**src/rtl/period_meter_pkg.sv**
```systemverilog
// Shared types and helpers for the period meter: FSM state encoding and
// counter saturation value.
package period_meter_pkg;

  typedef enum logic [1:0] {
    IDLE    = 2'd0,
    ARM     = 2'd1,
    MEASURE = 2'd2
  } pm_state_e;

  // All-ones value of a w-bit counter; the period counter times out here.
  function automatic int unsigned cnt_max(input int unsigned w);
    return (32'd1 << w) - 32'd1;
  endfunction

endpackage

```
**src/rtl/period_meter_edge_sync.sv**
```systemverilog
// Input conditioning for the period meter: optional 2-flop synchronizer
// (PERIOD_METER_SYNC_EN), one-cycle delayed copy and rising-edge pulse.
module period_meter_edge_sync (
  input  logic clk,
  input  logic rst_n,
  input  logic sig_in,
  output logic s,
  output logic rise
);

  logic s_r;
  logic s_d_r;

`ifdef PERIOD_METER_SYNC_EN
  logic meta_r;

  // Two-flop synchronizer for asynchronous sources.
  always_ff @(posedge clk or negedge rst_n) begin
    if (!rst_n) begin
      meta_r <= 1'b0;
      s_r    <= 1'b0;
    end else begin
      meta_r <= sig_in;
      s_r    <= meta_r;
    end
  end
`else
  // Single sampling register; sig_in is already synchronous to clk.
  always_ff @(posedge clk or negedge rst_n) begin
    if (!rst_n) begin
      s_r <= 1'b0;
    end else begin
      s_r <= sig_in;
    end
  end
`endif

  // Delayed copy used for edge detection.
  always_ff @(posedge clk or negedge rst_n) begin
    if (!rst_n) begin
      s_d_r <= 1'b0;
    end else begin
      s_d_r <= s_r;
    end
  end

  assign s    = s_r;
  assign rise = s_r & ~s_d_r;

endmodule

```
**src/rtl/period_meter.sv**
```systemverilog
// Measures period and high time of sig_in in clk cycles, with lock and
// timeout status. Define PERIOD_METER_SYNC_EN for asynchronous sig_in.
module period_meter
  import period_meter_pkg::*;
#(
  parameter int CNT_W      = 16,
  parameter int EXP_PERIOD = 10,
  parameter int LOCK_CNT   = 4
) (
  input  logic             clk,
  input  logic             reset,
  input  logic             enable,
  input  logic             sig_in,
  output logic [CNT_W-1:0] period,
  output logic [CNT_W-1:0] high_time,
  output logic             meas_valid,
  output logic             locked,
  output logic             timeout
);

  localparam int MW = $clog2(LOCK_CNT + 1);
  localparam logic [CNT_W-1:0] CNT_MAX    = CNT_W'(cnt_max(CNT_W));
  localparam logic [CNT_W-1:0] CNT_ONE    = CNT_W'(1);
  localparam logic [CNT_W-1:0] CNT_ZERO   = CNT_W'(0);
  localparam logic [CNT_W-1:0] EXP_P      = CNT_W'(EXP_PERIOD);
  localparam logic [MW-1:0]    MATCH_FULL = MW'(LOCK_CNT);
  localparam logic [MW-1:0]    MATCH_ZERO = MW'(0);
  localparam logic [MW-1:0]    MATCH_ONE  = MW'(1);

  logic s_s;
  logic rise_s;

  pm_state_e        state_r,   state_nx_s;
  logic [CNT_W-1:0] cnt_r,     cnt_nx_s;
  logic [CNT_W-1:0] hcnt_r,    hcnt_nx_s;
  logic [MW-1:0]    match_r,   match_nx_s;
  logic [CNT_W-1:0] period_r,  period_nx_s;
  logic [CNT_W-1:0] high_r,    high_nx_s;
  logic             valid_r,   valid_nx_s;
  logic             locked_r,  locked_nx_s;
  logic             timeout_r, timeout_nx_s;

  period_meter_edge_sync u_edge_sync (
    .clk    (clk),
    .rst_n  (reset),
    .sig_in (sig_in),
    .s      (s_s),
    .rise   (rise_s)
  );

  // Next-state and next-output computation for the measurement FSM.
  always_comb begin
    state_nx_s   = state_r;
    cnt_nx_s     = cnt_r;
    hcnt_nx_s    = hcnt_r;
    match_nx_s   = match_r;
    period_nx_s  = period_r;
    high_nx_s    = high_r;
    valid_nx_s   = 1'b0;
    locked_nx_s  = locked_r;
    timeout_nx_s = timeout_r;

    if (!enable) begin
      state_nx_s   = IDLE;
      cnt_nx_s     = CNT_ZERO;
      hcnt_nx_s    = CNT_ZERO;
      match_nx_s   = MATCH_ZERO;
      locked_nx_s  = 1'b0;
      timeout_nx_s = 1'b0;
    end else begin
      case (state_r)
        IDLE: begin
          state_nx_s   = ARM;
          cnt_nx_s     = CNT_ZERO;
          hcnt_nx_s    = CNT_ZERO;
          match_nx_s   = MATCH_ZERO;
          locked_nx_s  = 1'b0;
          timeout_nx_s = 1'b0;
        end
        ARM: begin
          if (rise_s) begin
            state_nx_s = MEASURE;
            cnt_nx_s   = CNT_ONE;
            hcnt_nx_s  = CNT_ONE;
          end else begin
            cnt_nx_s   = CNT_ZERO;
            hcnt_nx_s  = CNT_ZERO;
          end
        end
        MEASURE: begin
          // An edge coinciding with saturation is still a valid measurement.
          if (rise_s) begin
            period_nx_s  = cnt_r;
            high_nx_s    = hcnt_r;
            valid_nx_s   = 1'b1;
            timeout_nx_s = 1'b0;
            cnt_nx_s     = CNT_ONE;
            hcnt_nx_s    = CNT_ONE;
            if (cnt_r != EXP_P) begin
              match_nx_s = MATCH_ZERO;
            end else if (match_r == MATCH_FULL) begin
              match_nx_s = match_r;
            end else begin
              match_nx_s = match_r + MATCH_ONE;
            end
            locked_nx_s = (match_nx_s == MATCH_FULL);
          end else if (cnt_r == CNT_MAX) begin
            state_nx_s   = ARM;
            timeout_nx_s = 1'b1;
            locked_nx_s  = 1'b0;
            match_nx_s   = MATCH_ZERO;
            cnt_nx_s     = CNT_ZERO;
            hcnt_nx_s    = CNT_ZERO;
          end else begin
            cnt_nx_s  = cnt_r + CNT_ONE;
            hcnt_nx_s = hcnt_r + CNT_W'(s_s);
          end
        end
        default: begin
          state_nx_s = IDLE;
        end
      endcase
    end
  end

  // FSM state register.
  always_ff @(posedge clk or negedge reset) begin
    if (!reset) begin
      state_r <= IDLE;
    end else begin
      state_r <= state_nx_s;
    end
  end

  // Counters, match tracker and registered outputs.
  always_ff @(posedge clk or negedge reset) begin
    if (!reset) begin
      cnt_r     <= CNT_ZERO;
      hcnt_r    <= CNT_ZERO;
      match_r   <= MATCH_ZERO;
      period_r  <= CNT_ZERO;
      high_r    <= CNT_ZERO;
      valid_r   <= 1'b0;
      locked_r  <= 1'b0;
      timeout_r <= 1'b0;
    end else begin
      cnt_r     <= cnt_nx_s;
      hcnt_r    <= hcnt_nx_s;
      match_r   <= match_nx_s;
      period_r  <= period_nx_s;
      high_r    <= high_nx_s;
      valid_r   <= valid_nx_s;
      locked_r  <= locked_nx_s;
      timeout_r <= timeout_nx_s;
    end
  end

  assign period     = period_r;
  assign high_time  = high_r;
  assign meas_valid = valid_r;
  assign locked     = locked_r;
  assign timeout    = timeout_r;

endmodule

```
**config.mk**
```make
export PLATFORM = asap7
export DESIGN_NAME = period_meter
export DESIGN_NICKNAME = d
export VERILOG_FILES = /design/src/rtl/period_meter_pkg.sv /design/src/rtl/period_meter_edge_sync.sv /design/src/rtl/period_meter.sv
export SDC_FILE = /design/constraint.sdc
export NUM_CORES = 1
export LEC_CHECK = 0
export BUFFER_PORTS_ARGS = -buffer_cell BUFx2_ASAP7_75t_R
export CAP_MARGIN = 20
export CELL_PAD_IN_SITES_DETAIL_PLACEMENT = 0
export CELL_PAD_IN_SITES_GLOBAL_PLACEMENT = 1
export CORE_MARGIN = 0.75
export CORE_UTILIZATION = 44
export CORNER = BC
export CTS_BUF_LIST = BUFx16f_ASAP7_75t_R
export DETAILED_ROUTE_END_ITERATION = 16
export PLACE_DENSITY_LB_ADDON = 0.1
export SLEW_MARGIN = 20
export SYNTH_ARGS = -nofsm -noshare
export SYNTH_HDL_FRONTEND = slang
export SYNTH_SLANG_ARGS = --single-unit
```
**constraint.sdc**
```tcl
# times in ps, capacitances in fF
create_clock -name clk -period 190 [get_ports clk]
set_input_delay 57 -clock clk [delete_from_list [all_inputs] [get_ports clk]]
set_output_delay 57 -clock clk [all_outputs]
set_load 5 [all_outputs]
```
==> flow_summary.ini, run 1 <==
[routing]
wl_um = 879
wl_per_cell_um = 1.50
antenna_left = 0
drt-m2-wl_um = 376
route.detailed.drc = 0
drt_iter0_drc = 45
wl_m4_um = 50
via_count = 3522
first_pass_iters = 2
wl_m3_um = 425
routed_via_density = 6.00

[timing]
finalSetupTns_ps = -12.3
post-route-min-period_ps = 192
finalCritPeriodShare = 1.01
hold_viol_final = 0
rsz0062_at_grt = true
final.setup_skew_ps = 3.39
postLayoutSetupSlackWorst_ps = -2.50
setup_viol = 8
fmax_ghz = 5.19
drv_slew = 0
slew_headroom = 0.788
tightest_slew_ps = 67.8

[yosys]
syn_area_um2 = 51.4
yosys_warnings = 1
synthDistinctLibCells = 26
synth.most_common_cell = DFFASRHQNx1
synth_area_leaders = DFFASRHQNx1 (55%), OA21x2 (7.1%), NAND2x1 (6.6%), INVx1 (3.9%), OAI21x1 (3.6%)
synthFlopType = DFFASRHQNx1
syn_inst = 335
synth_top_area_cell = DFFASRHQNx1
seq_area_frac_synth = 0.545
synth_top_area_share = 0.545
synth-seq-cells = 74
netlist_top_cells_count = DFFASRHQNx1 (74), INVx1 (46), NAND2x1 (39)
syn_avg_cell_area_um2 = 0.154
synthArstFlopShare = 1.00

[die]
ioPinCount = 39
placementRows = 39
core_area_um2 = 114
start_util = 0.452
die_area_um2 = 152
chipHeight_um = 12.3
fp.dieW_um = 12.3

[critical_path]
crit_path_start_kind = flip-flop
path_delay_family = simple AND/OR/NAND/NOR gates
path_max_fanout = 7
path_common_cell = OR3x1
end_kind = flip-flop
max_stage_delay_ps = 46
critPathArrivalTime_ps = 214
worst_path_max_delay_cell = DFFASRHQNx1
crit_chain = BUFx3 -> OR3x1 -> AO31x2 -> OR4x1 -> OR3x1 -> AOI21x1
worstSetupPathType = reg -> reg
cp.required_ps = 211
crit_buf_inv = 1

[clock_tree]
hold_buffers = 0
clk_latency_ps = 37
ctsHtreeMaxLevel = 3
ctsRootBufferMaster = BUFx16f
cts.clk_slew.worst_paths_ps = 8
numCtsBuffers = 9
cts_tree = done
cts_buffer_depth = 2
cts.sinks = 74

[pwr]
leakage_nw = 39.0
powerDensity_nw_per_um2 = 21300
peakVddDrop_mv = 11.0

[job]
maxCapViolCount = 0

[global_routing]
grt_pass1_wl_mm = 1.49
grt_pass1_vias = 3272
grt_max_degree = 35
grt_use_total = 0.0764
grt.overflow.total = 0

[layout]
n_antenna_cell = 0
final_nets = 509
syn2layout_area_growth_pct = 31.9
fillers = 619
drive_above_1_share = 0.375

[outcome]
violations = setup timing
status = complete, but fails checks

[placed_design]
gp_routability_congestion = 0.536
preCtsSetupSlack_ps = -3.65
post-dp-hpwl_um = 630
place.port_buffers = 38

[min_path]
holdCritPathClass = in -> reg
-- flip-flops by register name (all words and copies together) (netlist names) --
register,flops
high_time,16
u_edge_sync.s,1
hcnt_r,16
period,16
match_r,3
state_r,2
u_edge_sync.s_d_r,1
timeout,1
locked,1
meas_valid,1
cnt_r,16
-- through the flow --
stage	power, mW	util	hold WS (ps)	cells	area, µm²
finish	1.44	0.597	19.2	587	67.9
global route	1.49	0.597	17.8	587	67.9
CTS	1.46	0.594	17.1	584	67.5
detailed placement	0.768	0.558	47.3	560	63.5
global placement	0.767	0.558	47.1	560	63.5
floorplan	0.681	-	40.1	408	54.8
-- routing by layer --
layer / vias to the layer above / global-route usage / part of all wire
M3: 130 / 0.146 / 0.48
M7: - / 0 / 0
M4: 32 / 0.0183 / 0.057
M2: 1980 / 0.184 / 0.43
M1: 1380 / - / -
M5: 0 / 0.0299 / 0.031
M6: 0 / 0 / 0
-- final timing paths --
path | start | end | slack [ps] | cells after the start
max | cnt_r[2] | cnt_r[15] | -2 | 6
min | sig_in | u_edge_sync.s | 19 | 1
max reg2reg | cnt_r[2] | cnt_r[15] | -2 | 6
min reg2reg | locked | locked | 48 | 2
max in group asynchronous | reset | cnt_r[9] | 106 | 2
min in group asynchronous | reset | high_time[3] | 28 | 1
-- kinds of logic (layout without fill, tap and decap cells) --
family | count (synthesis) | count (layout) | share of synthesized area
compound gates | 79 | 79 | 0.169
xor+xnor | 8 | 8 | 0.0249
buf+inv | 64 | 165 | 0.0683
flops | 74 | 74 | 0.545
other cells | 1 | 74 | 0.000850
simple gates | 109 | 109 | 0.191
-- area by class of cell --
cell class | instances | area, µm² | share of cell area
clock buffer | 9 | 2.89 | 0.0425
clock inverter | 6 | 0.335 | 0.00494
inverter | 46 | 2.03 | 0.0299
multi-input combinational | 196 | 20.0 | 0.295
sequential | 74 | 28.1 | 0.413
tap | 78 | 2.27 | 0.0335
tie | 74 | 3.24 | 0.0477
timing repair buffer | 104 | 9.01 | 0.133
-- layout by cell type (no fill, tap or decap), types with 2 or more instances in the layout --
| cell type | count |
|---|---|
| AO31x2 | 2 |
| OA21x2 | 36 |
| AND2x2 | 10 |
| OR3x1 | 13 |
| AO32x1 | 4 |
| AOI21x1 | 3 |
| NAND2x1 | 39 |
| BUFx16f | 9 |
| XNOR2x2 | 3 |
| BUFx3 | 55 |
| NOR2x1 | 5 |
| OAI21x1 | 16 |
| AO21x1 | 8 |
| AND3x1 | 20 |
| BUFx6f | 8 |
| INVx2 | 6 |
| DFFASRHQNx1 | 74 |
| INVx1 | 46 |
| TIEHIx1 | 74 |
| OA211x2 | 8 |
| BUFx2 | 40 |
| OR2x2 | 4 |
| AND4x1 | 3 |
| OR5x1 | 2 |
| XOR2x2 | 5 |
| OR4x1 | 9 |
-- worst reg2reg max path: cells and delay by family, from the launching register on --
family          cells  stage delay [ps]
simple gates        3               81
flops               1               46
compound gates      2               32
buf+inv             1               19
-- timing repair --
item | CTS | global route
setup endpoints to repair | 15 | 26
setup buffers | 7 | 3
pin swaps | 11 | 8
hold endpoints to repair | 0 | 0
gates resized for setup | 3 | 3
gates cloned | 2 | 0
-- power breakdown --
group / internal [mW] / switching [mW]
sequential: 0.451 / 0.0163
combinational: 0.115 / 0.179
clock: 0.438 / 0.245
total: 1.00 / 0.441
(Power assumes the default switching activity.)
==> inputs of run 2 (changes only) <==
--- a/config.mk
+++ b/config.mk
@@ -10,7 +10,7 @@
 export CELL_PAD_IN_SITES_DETAIL_PLACEMENT = 0
 export CELL_PAD_IN_SITES_GLOBAL_PLACEMENT = 1
 export CORE_MARGIN = 0.75
-export CORE_UTILIZATION = 44
+export CORE_UTILIZATION = 48
 export CORNER = BC
 export CTS_BUF_LIST = BUFx16f_ASAP7_75t_R
 export DETAILED_ROUTE_END_ITERATION = 16
==> constraint.sdc (replaced) <==
# times in ps, capacitances in fF
create_clock -name clk -period 200 [get_ports clk]
set_input_delay 60 -clock clk [delete_from_list [all_inputs] [get_ports clk]]
set_output_delay 60 -clock clk [all_outputs]
set_load 5 [all_outputs]
==> run 2 against run 1 <==
Compared with the run above: the run now ends clean; hold slack better by 2.3 ps; sequential share of layout area rose by 0.67 points; non-clock buffer count fell by 15; core utilization is 3.4 points higher; setup slack improved by 4.7 ps; routed wire length is 1.8% lower; global-route usage grew 0.49 points; count of clock-buffer cells in the layout unchanged; critical path type unchanged; critical endpoint is now match_r[0]; largest power group unchanged.
==> flow_summary.ini, run 2 (synthesized netlist as in run 1, its figures left out) <==
[outcome]
status = completed

[pwr]
leakage_nw = 37.3
powerDensity_nw_per_um2 = 20800
peakVddDrop_mv = 8.90
power.total_mw = 1.39

[layout]
syn2layout_area_growth_pct = 29.8
mostFrequentLayoutCells = DFFASRHQNx1 (74), TIEHIx1 (74), INVx1 (46), NAND2x1 (39), BUFx3 (39)
final_nets = 494
drive_above_1_share = 0.352
n_antenna_cell = 0

[die]
ioPinCount = 39
die_area_um2 = 140
core_area_um2 = 106
start_util = 0.486
fp.dieW_um = 11.9
placementRows = 38
chipHeight_um = 11.9

[critical_path]
path_max_fanout = 5
r2r_end = match_r[0]
end_kind = flip-flop
r2r_start = cnt_r[2]
critPathArrivalTime_ps = 220
cp.required_ps = 222
crit_path_start_kind = flip-flop
reg2regPathDepth = 6
worstSetupPathType = reg -> reg
r2r_slack_ps = 2

[placed_design]
gp_routability_congestion = 0.551
post-dp-hpwl_um = 651
preCtsSetupSlack_ps = -0.879
place.port_buffers = 38

[timing]
slew_headroom = 0.784
fmax_ghz = 5.05
setup_viol = 0
post-route-min-period_ps = 198
tightest_slew_ps = 69.0
whs_ps = 21.5
final.setup_skew_ps = 3.73
drv_slew = 0
finalCritPeriodShare = 0.989
postLayoutSetupSlackWorst_ps = 2.17
rsz0062_at_grt = false
hold_viol_final = 0

[clock_tree]
cts_buffer_depth = 2
ctsHtreeMaxLevel = 3
cts.sinks = 74
clk_latency_ps = 37
ctsRootBufferMaster = BUFx16f
numCtsBuffers = 9
cts.clk_slew.worst_paths_ps = 9
hold_buffers = 0
cts_tree = done

[min_path]
min-delay-start = sig_in
min_to = u_edge_sync.s
hold-path-cell-count = 1
holdCritPathClass = in -> reg

[global_routing]
grt_max_degree = 34
grt_pass1_vias = 3233
grt_use_total = 0.0813
grt_pass1_wl_mm = 1.44
grt.overflow.total = 0

[routing]
via_count = 3447
drt_iter0_drc = 76
wl_per_cell_um = 1.51
route.detailed.drc = 0
antenna_left = 0
routed_via_density = 6.04
wl_um = 863
first_pass_iters = 2

[job]
maxCapViolCount = 0
==> run 2: cell count changes in the layout (fill, tap and decap cells not counted), moves of 2 or more <==
cell,delta
INVx2,-2
BUFx6f,+3
BUFx2,-2
INVx4,+2
BUFx3,-16
==> run 2: worst max-delay path by stage <==
stage | start | to | slack (ps) | depth (start not counted)
floorplan | cnt_r[3] | hcnt_r[11] | -8 | 6
global placement | enable | cnt_r[5] | 0.6 | 7
detailed placement | enable | cnt_r[5] | -0.9 | 7
CTS | cnt_r[2] | match_r[0] | 4 | 6
global route | cnt_r[2] | match_r[0] | 0.02 | 6
finish | cnt_r[2] | match_r[0] | 2 | 6
==> run 2: report_power, final <==
part / switching, mW / internal, mW / leakage [nW] / total [mW]
Clock: 0.247 / 0.422 / 3.23 / 0.669
Sequential: 0.0156 / 0.428 / 7.67 / 0.444
Combinational: 0.170 / 0.109 / 26.4 / 0.279
Total: 0.432 / 0.959 / 37.3 / 1.39
==> run 2: metrics by stage <==
stage | TNS, ps | std cells | util | cell area (µm²)
2_1_floorplan | -116 | 408 | - | 54.7
3_3_place_gp | 0 | 552 | 0.597 | 63.1
3_5_place_dp | -0.879 | 552 | 0.597 | 63.1
4_1_cts | 0 | 568 | 0.628 | 66.5
5_1_grt | 0 | 571 | 0.631 | 66.8
6_report | 0 | 571 | 0.631 | 66.8
==> run 2: timing repair <==
action                                  CTS  global route
setup buffers                             0             3
gates resized for setup                   0             2
endpoints found under the setup margin    0             2
==> run 2: layout make-up <==
cell class / instances / area (µm²)
fill: 578 / 39.0
sequential: 74 / 28.1
multi-input combinational: 196 / 20.0
timing repair buffer: 89 / 7.90
tie: 74 / 3.24
clock buffer: 9 / 2.89
tap: 76 / 2.22
inverter: 46 / 2.03
clock inverter: 7 / 0.467
==> run 2: critical path, stage by stage, from the launching register on <==
cell         delay (ps)
DFFASRHQNx1          44
BUFx6f               16
AND4x1               21
AND5x1               32
AND4x1               33
OA211x2              24
AO21x1               12
==> run 2: per-layer routing <==
| layer | part of all wire | wire length (µm) | vias up | track usage |
|---|---|---|---|---|
| M7 | 0 | 0 | - | 0 |
| M6 | 0 | 0 | 0 | 0 |
| M5 | 0.023 | 20 | 0 | 0.0262 |
| M4 | 0.065 | 56 | 27 | 0.0262 |
| M3 | 0.51 | 441 | 138 | 0.160 |
| M2 | 0.40 | 346 | 1931 | 0.189 |
| M1 | - | - | 1351 | - |
==> inputs of run 3 (changes only) <==
--- a/config.mk
+++ b/config.mk
@@ -15,6 +15,7 @@
 export CTS_BUF_LIST = BUFx16f_ASAP7_75t_R
 export DETAILED_ROUTE_END_ITERATION = 16
 export PLACE_DENSITY_LB_ADDON = 0.1
+export SETUP_SLACK_MARGIN = 5.0
 export SLEW_MARGIN = 20
 export SYNTH_ARGS = -nofsm -noshare
 export SYNTH_HDL_FRONTEND = slang
==> run 3 against run 2 <==
Compared with the run above: flip-flop and latch count did not move; die area did not move; fmax rose by 1.8%; register-to-register slack improved by 4 ps; clock skew fell by 0.71 ps; sequential share of layout area rose by 0.54 points; non-clock buffer count fell by 6; core utilization fell by 0.80 points; critical path depth fell by 1; cell area fell by 1.3%; critical path type unchanged; critical endpoint is now cnt_r[5]; largest power group unchanged.
==> flow_summary.ini, run 3 (synthesized netlist as in run 1, its figures left out) <==
[timing]
hold_viol_final = 0
postLayoutSetupSlackWorst_ps = 5.68
setup_viol = 0
rsz0062_at_grt = true
finalSetupTns_ps = 0
drv_slew = 0
slew_headroom = 0.733
post-route-min-period_ps = 194
fmax_ghz = 5.15
tightest_slew_ps = 85.5
whs_ps = 22.4
final.setup_skew_ps = 3.01
finalCritPeriodShare = 0.972

[layout]
post-route-util = 0.623
stdcell_count = 561
design_area_um2 = 65.9
syn2layout_area_growth_pct = 28.2
drive_above_1_share = 0.340
final_nets = 488
seqCellArea_um2 = 28.1
n_antenna_cell = 0
mostFrequentLayoutCells = DFFASRHQNx1 (74), TIEHIx1 (74), INVx1 (46), NAND2x1 (39), BUFx2 (38)
multi_input_area_um2 = 20.0
fillers = 615

[placed_design]
post-dp-hpwl_um = 624
dp_cells = 547
preCtsSetupSlack_ps = 1.28
gp_routability_congestion = 0.538
dpl-instance-area_um2 = 62.6
place.port_buffers = 38

[critical_path]
reg2regPathDepth = 5
critPathArrivalTime_ps = 224
r2r_slack_ps = 6
worstSetupPathType = reg -> reg
r2r_start = cnt_r[2]
path_max_fanout = 15
crit_path_start_kind = flip-flop
cp.required_ps = 230
end_kind = flip-flop
r2r_end = cnt_r[5]

[global_routing]
grt.overflow.total = 0
grt_use_total = 0.0827
grt_pass1_vias = 3230
grt_pass1_wl_mm = 1.46
grt_max_degree = 37

[clock_tree]
cts_buffer_depth = 2
ctsHtreeMaxLevel = 3
cts.clk_slew.worst_paths_ps = 8
cts_tree = done
clk_latency_ps = 37
hold_buffers = 0
numCtsBuffers = 9
cts.sinks = 74
ctsRootBufferMaster = BUFx16f

[pwr]
powerDensity_nw_per_um2 = 20500
peakVddDrop_mv = 9.02
leakage_nw = 36.6
power.total_mw = 1.35

[die]
fp.dieW_um = 11.9
placementRows = 38
start_util = 0.486
ioPinCount = 39
die_area_um2 = 140
core_area_um2 = 106
chipHeight_um = 11.9

[min_path]
hold-path-cell-count = 1
min_to = u_edge_sync.s
min-delay-start = sig_in
holdCritPathClass = in -> reg

[routing]
wl_per_cell_um = 1.53
via_count = 3403
drt-m2-wl_um = 335
route.detailed.drc = 0
drt_iter0_drc = 50
antenna_left = 0
wl_m3_um = 431
wl_um = 860
wl_m4_um = 61
routed_via_density = 6.07
first_pass_iters = 3

[outcome]
status = completed

[job]
maxCapViolCount = 0
-- run 3: cell types whose count changed in the layout (fill, tap and decap cells not counted), sizes merged --
cell,before,now
BUF,98,92
INV,53,49
-- run 3: worst max-delay path, cell delays in order (launching register included) --
cell and delay [ps]:
DFFASRHQNx1 44, OR5x1 34, OR4x1 30, AO32x1 30, BUFx6f 21, OA211x2 28
-- run 3: power breakdown --
group / internal, mW / switching [mW]
clock network: 0.411 / 0.223
registers: 0.428 / 0.0155
logic: 0.107 / 0.169
total: 0.947 / 0.408
-- run 3: layout make-up --
type | instances | share of cell area
Timing Repair Buffer | 83 | 0.111
Tie cell | 74 | 0.0491
Multi-Input combinational cell | 196 | 0.304
Clock inverter | 3 | 0.00243
Tap cell | 76 | 0.0336
Sequential cell | 74 | 0.425
Inverter | 46 | 0.0307
Clock buffer | 9 | 0.0438
-- run 3: timing repair --
item / in CTS / in global routing
setup endpoints to repair: 0 / 13
gates resized for setup: 0 / 3
setup buffers: 0 / 2
-- run 3: per-layer routing --
layer / global-route usage / part of all wire / vias to the layer above
M4: 0.0227 / 0.071 / 34
M7: 0 / 0 / -
M2: 0.186 / 0.39 / 1902
M5: 0.0356 / 0.036 / 0
M3: 0.164 / 0.50 / 132
M6: 0 / 0 / 0
M1: - / - / 1335
-- run 3: worst max-delay path by stage --
stage              from    endpoint  cells past startpoint
2_1_floorplan  cnt_r[3]  hcnt_r[11]                      6
3_3_place_gp     enable  hcnt_r[12]                      6
4_1_cts        cnt_r[2]    cnt_r[5]                      5
6_report       cnt_r[2]    cnt_r[5]                      5
5_1_grt        cnt_r[2]    cnt_r[5]                      5
3_5_place_dp     enable  hcnt_r[13]                      6
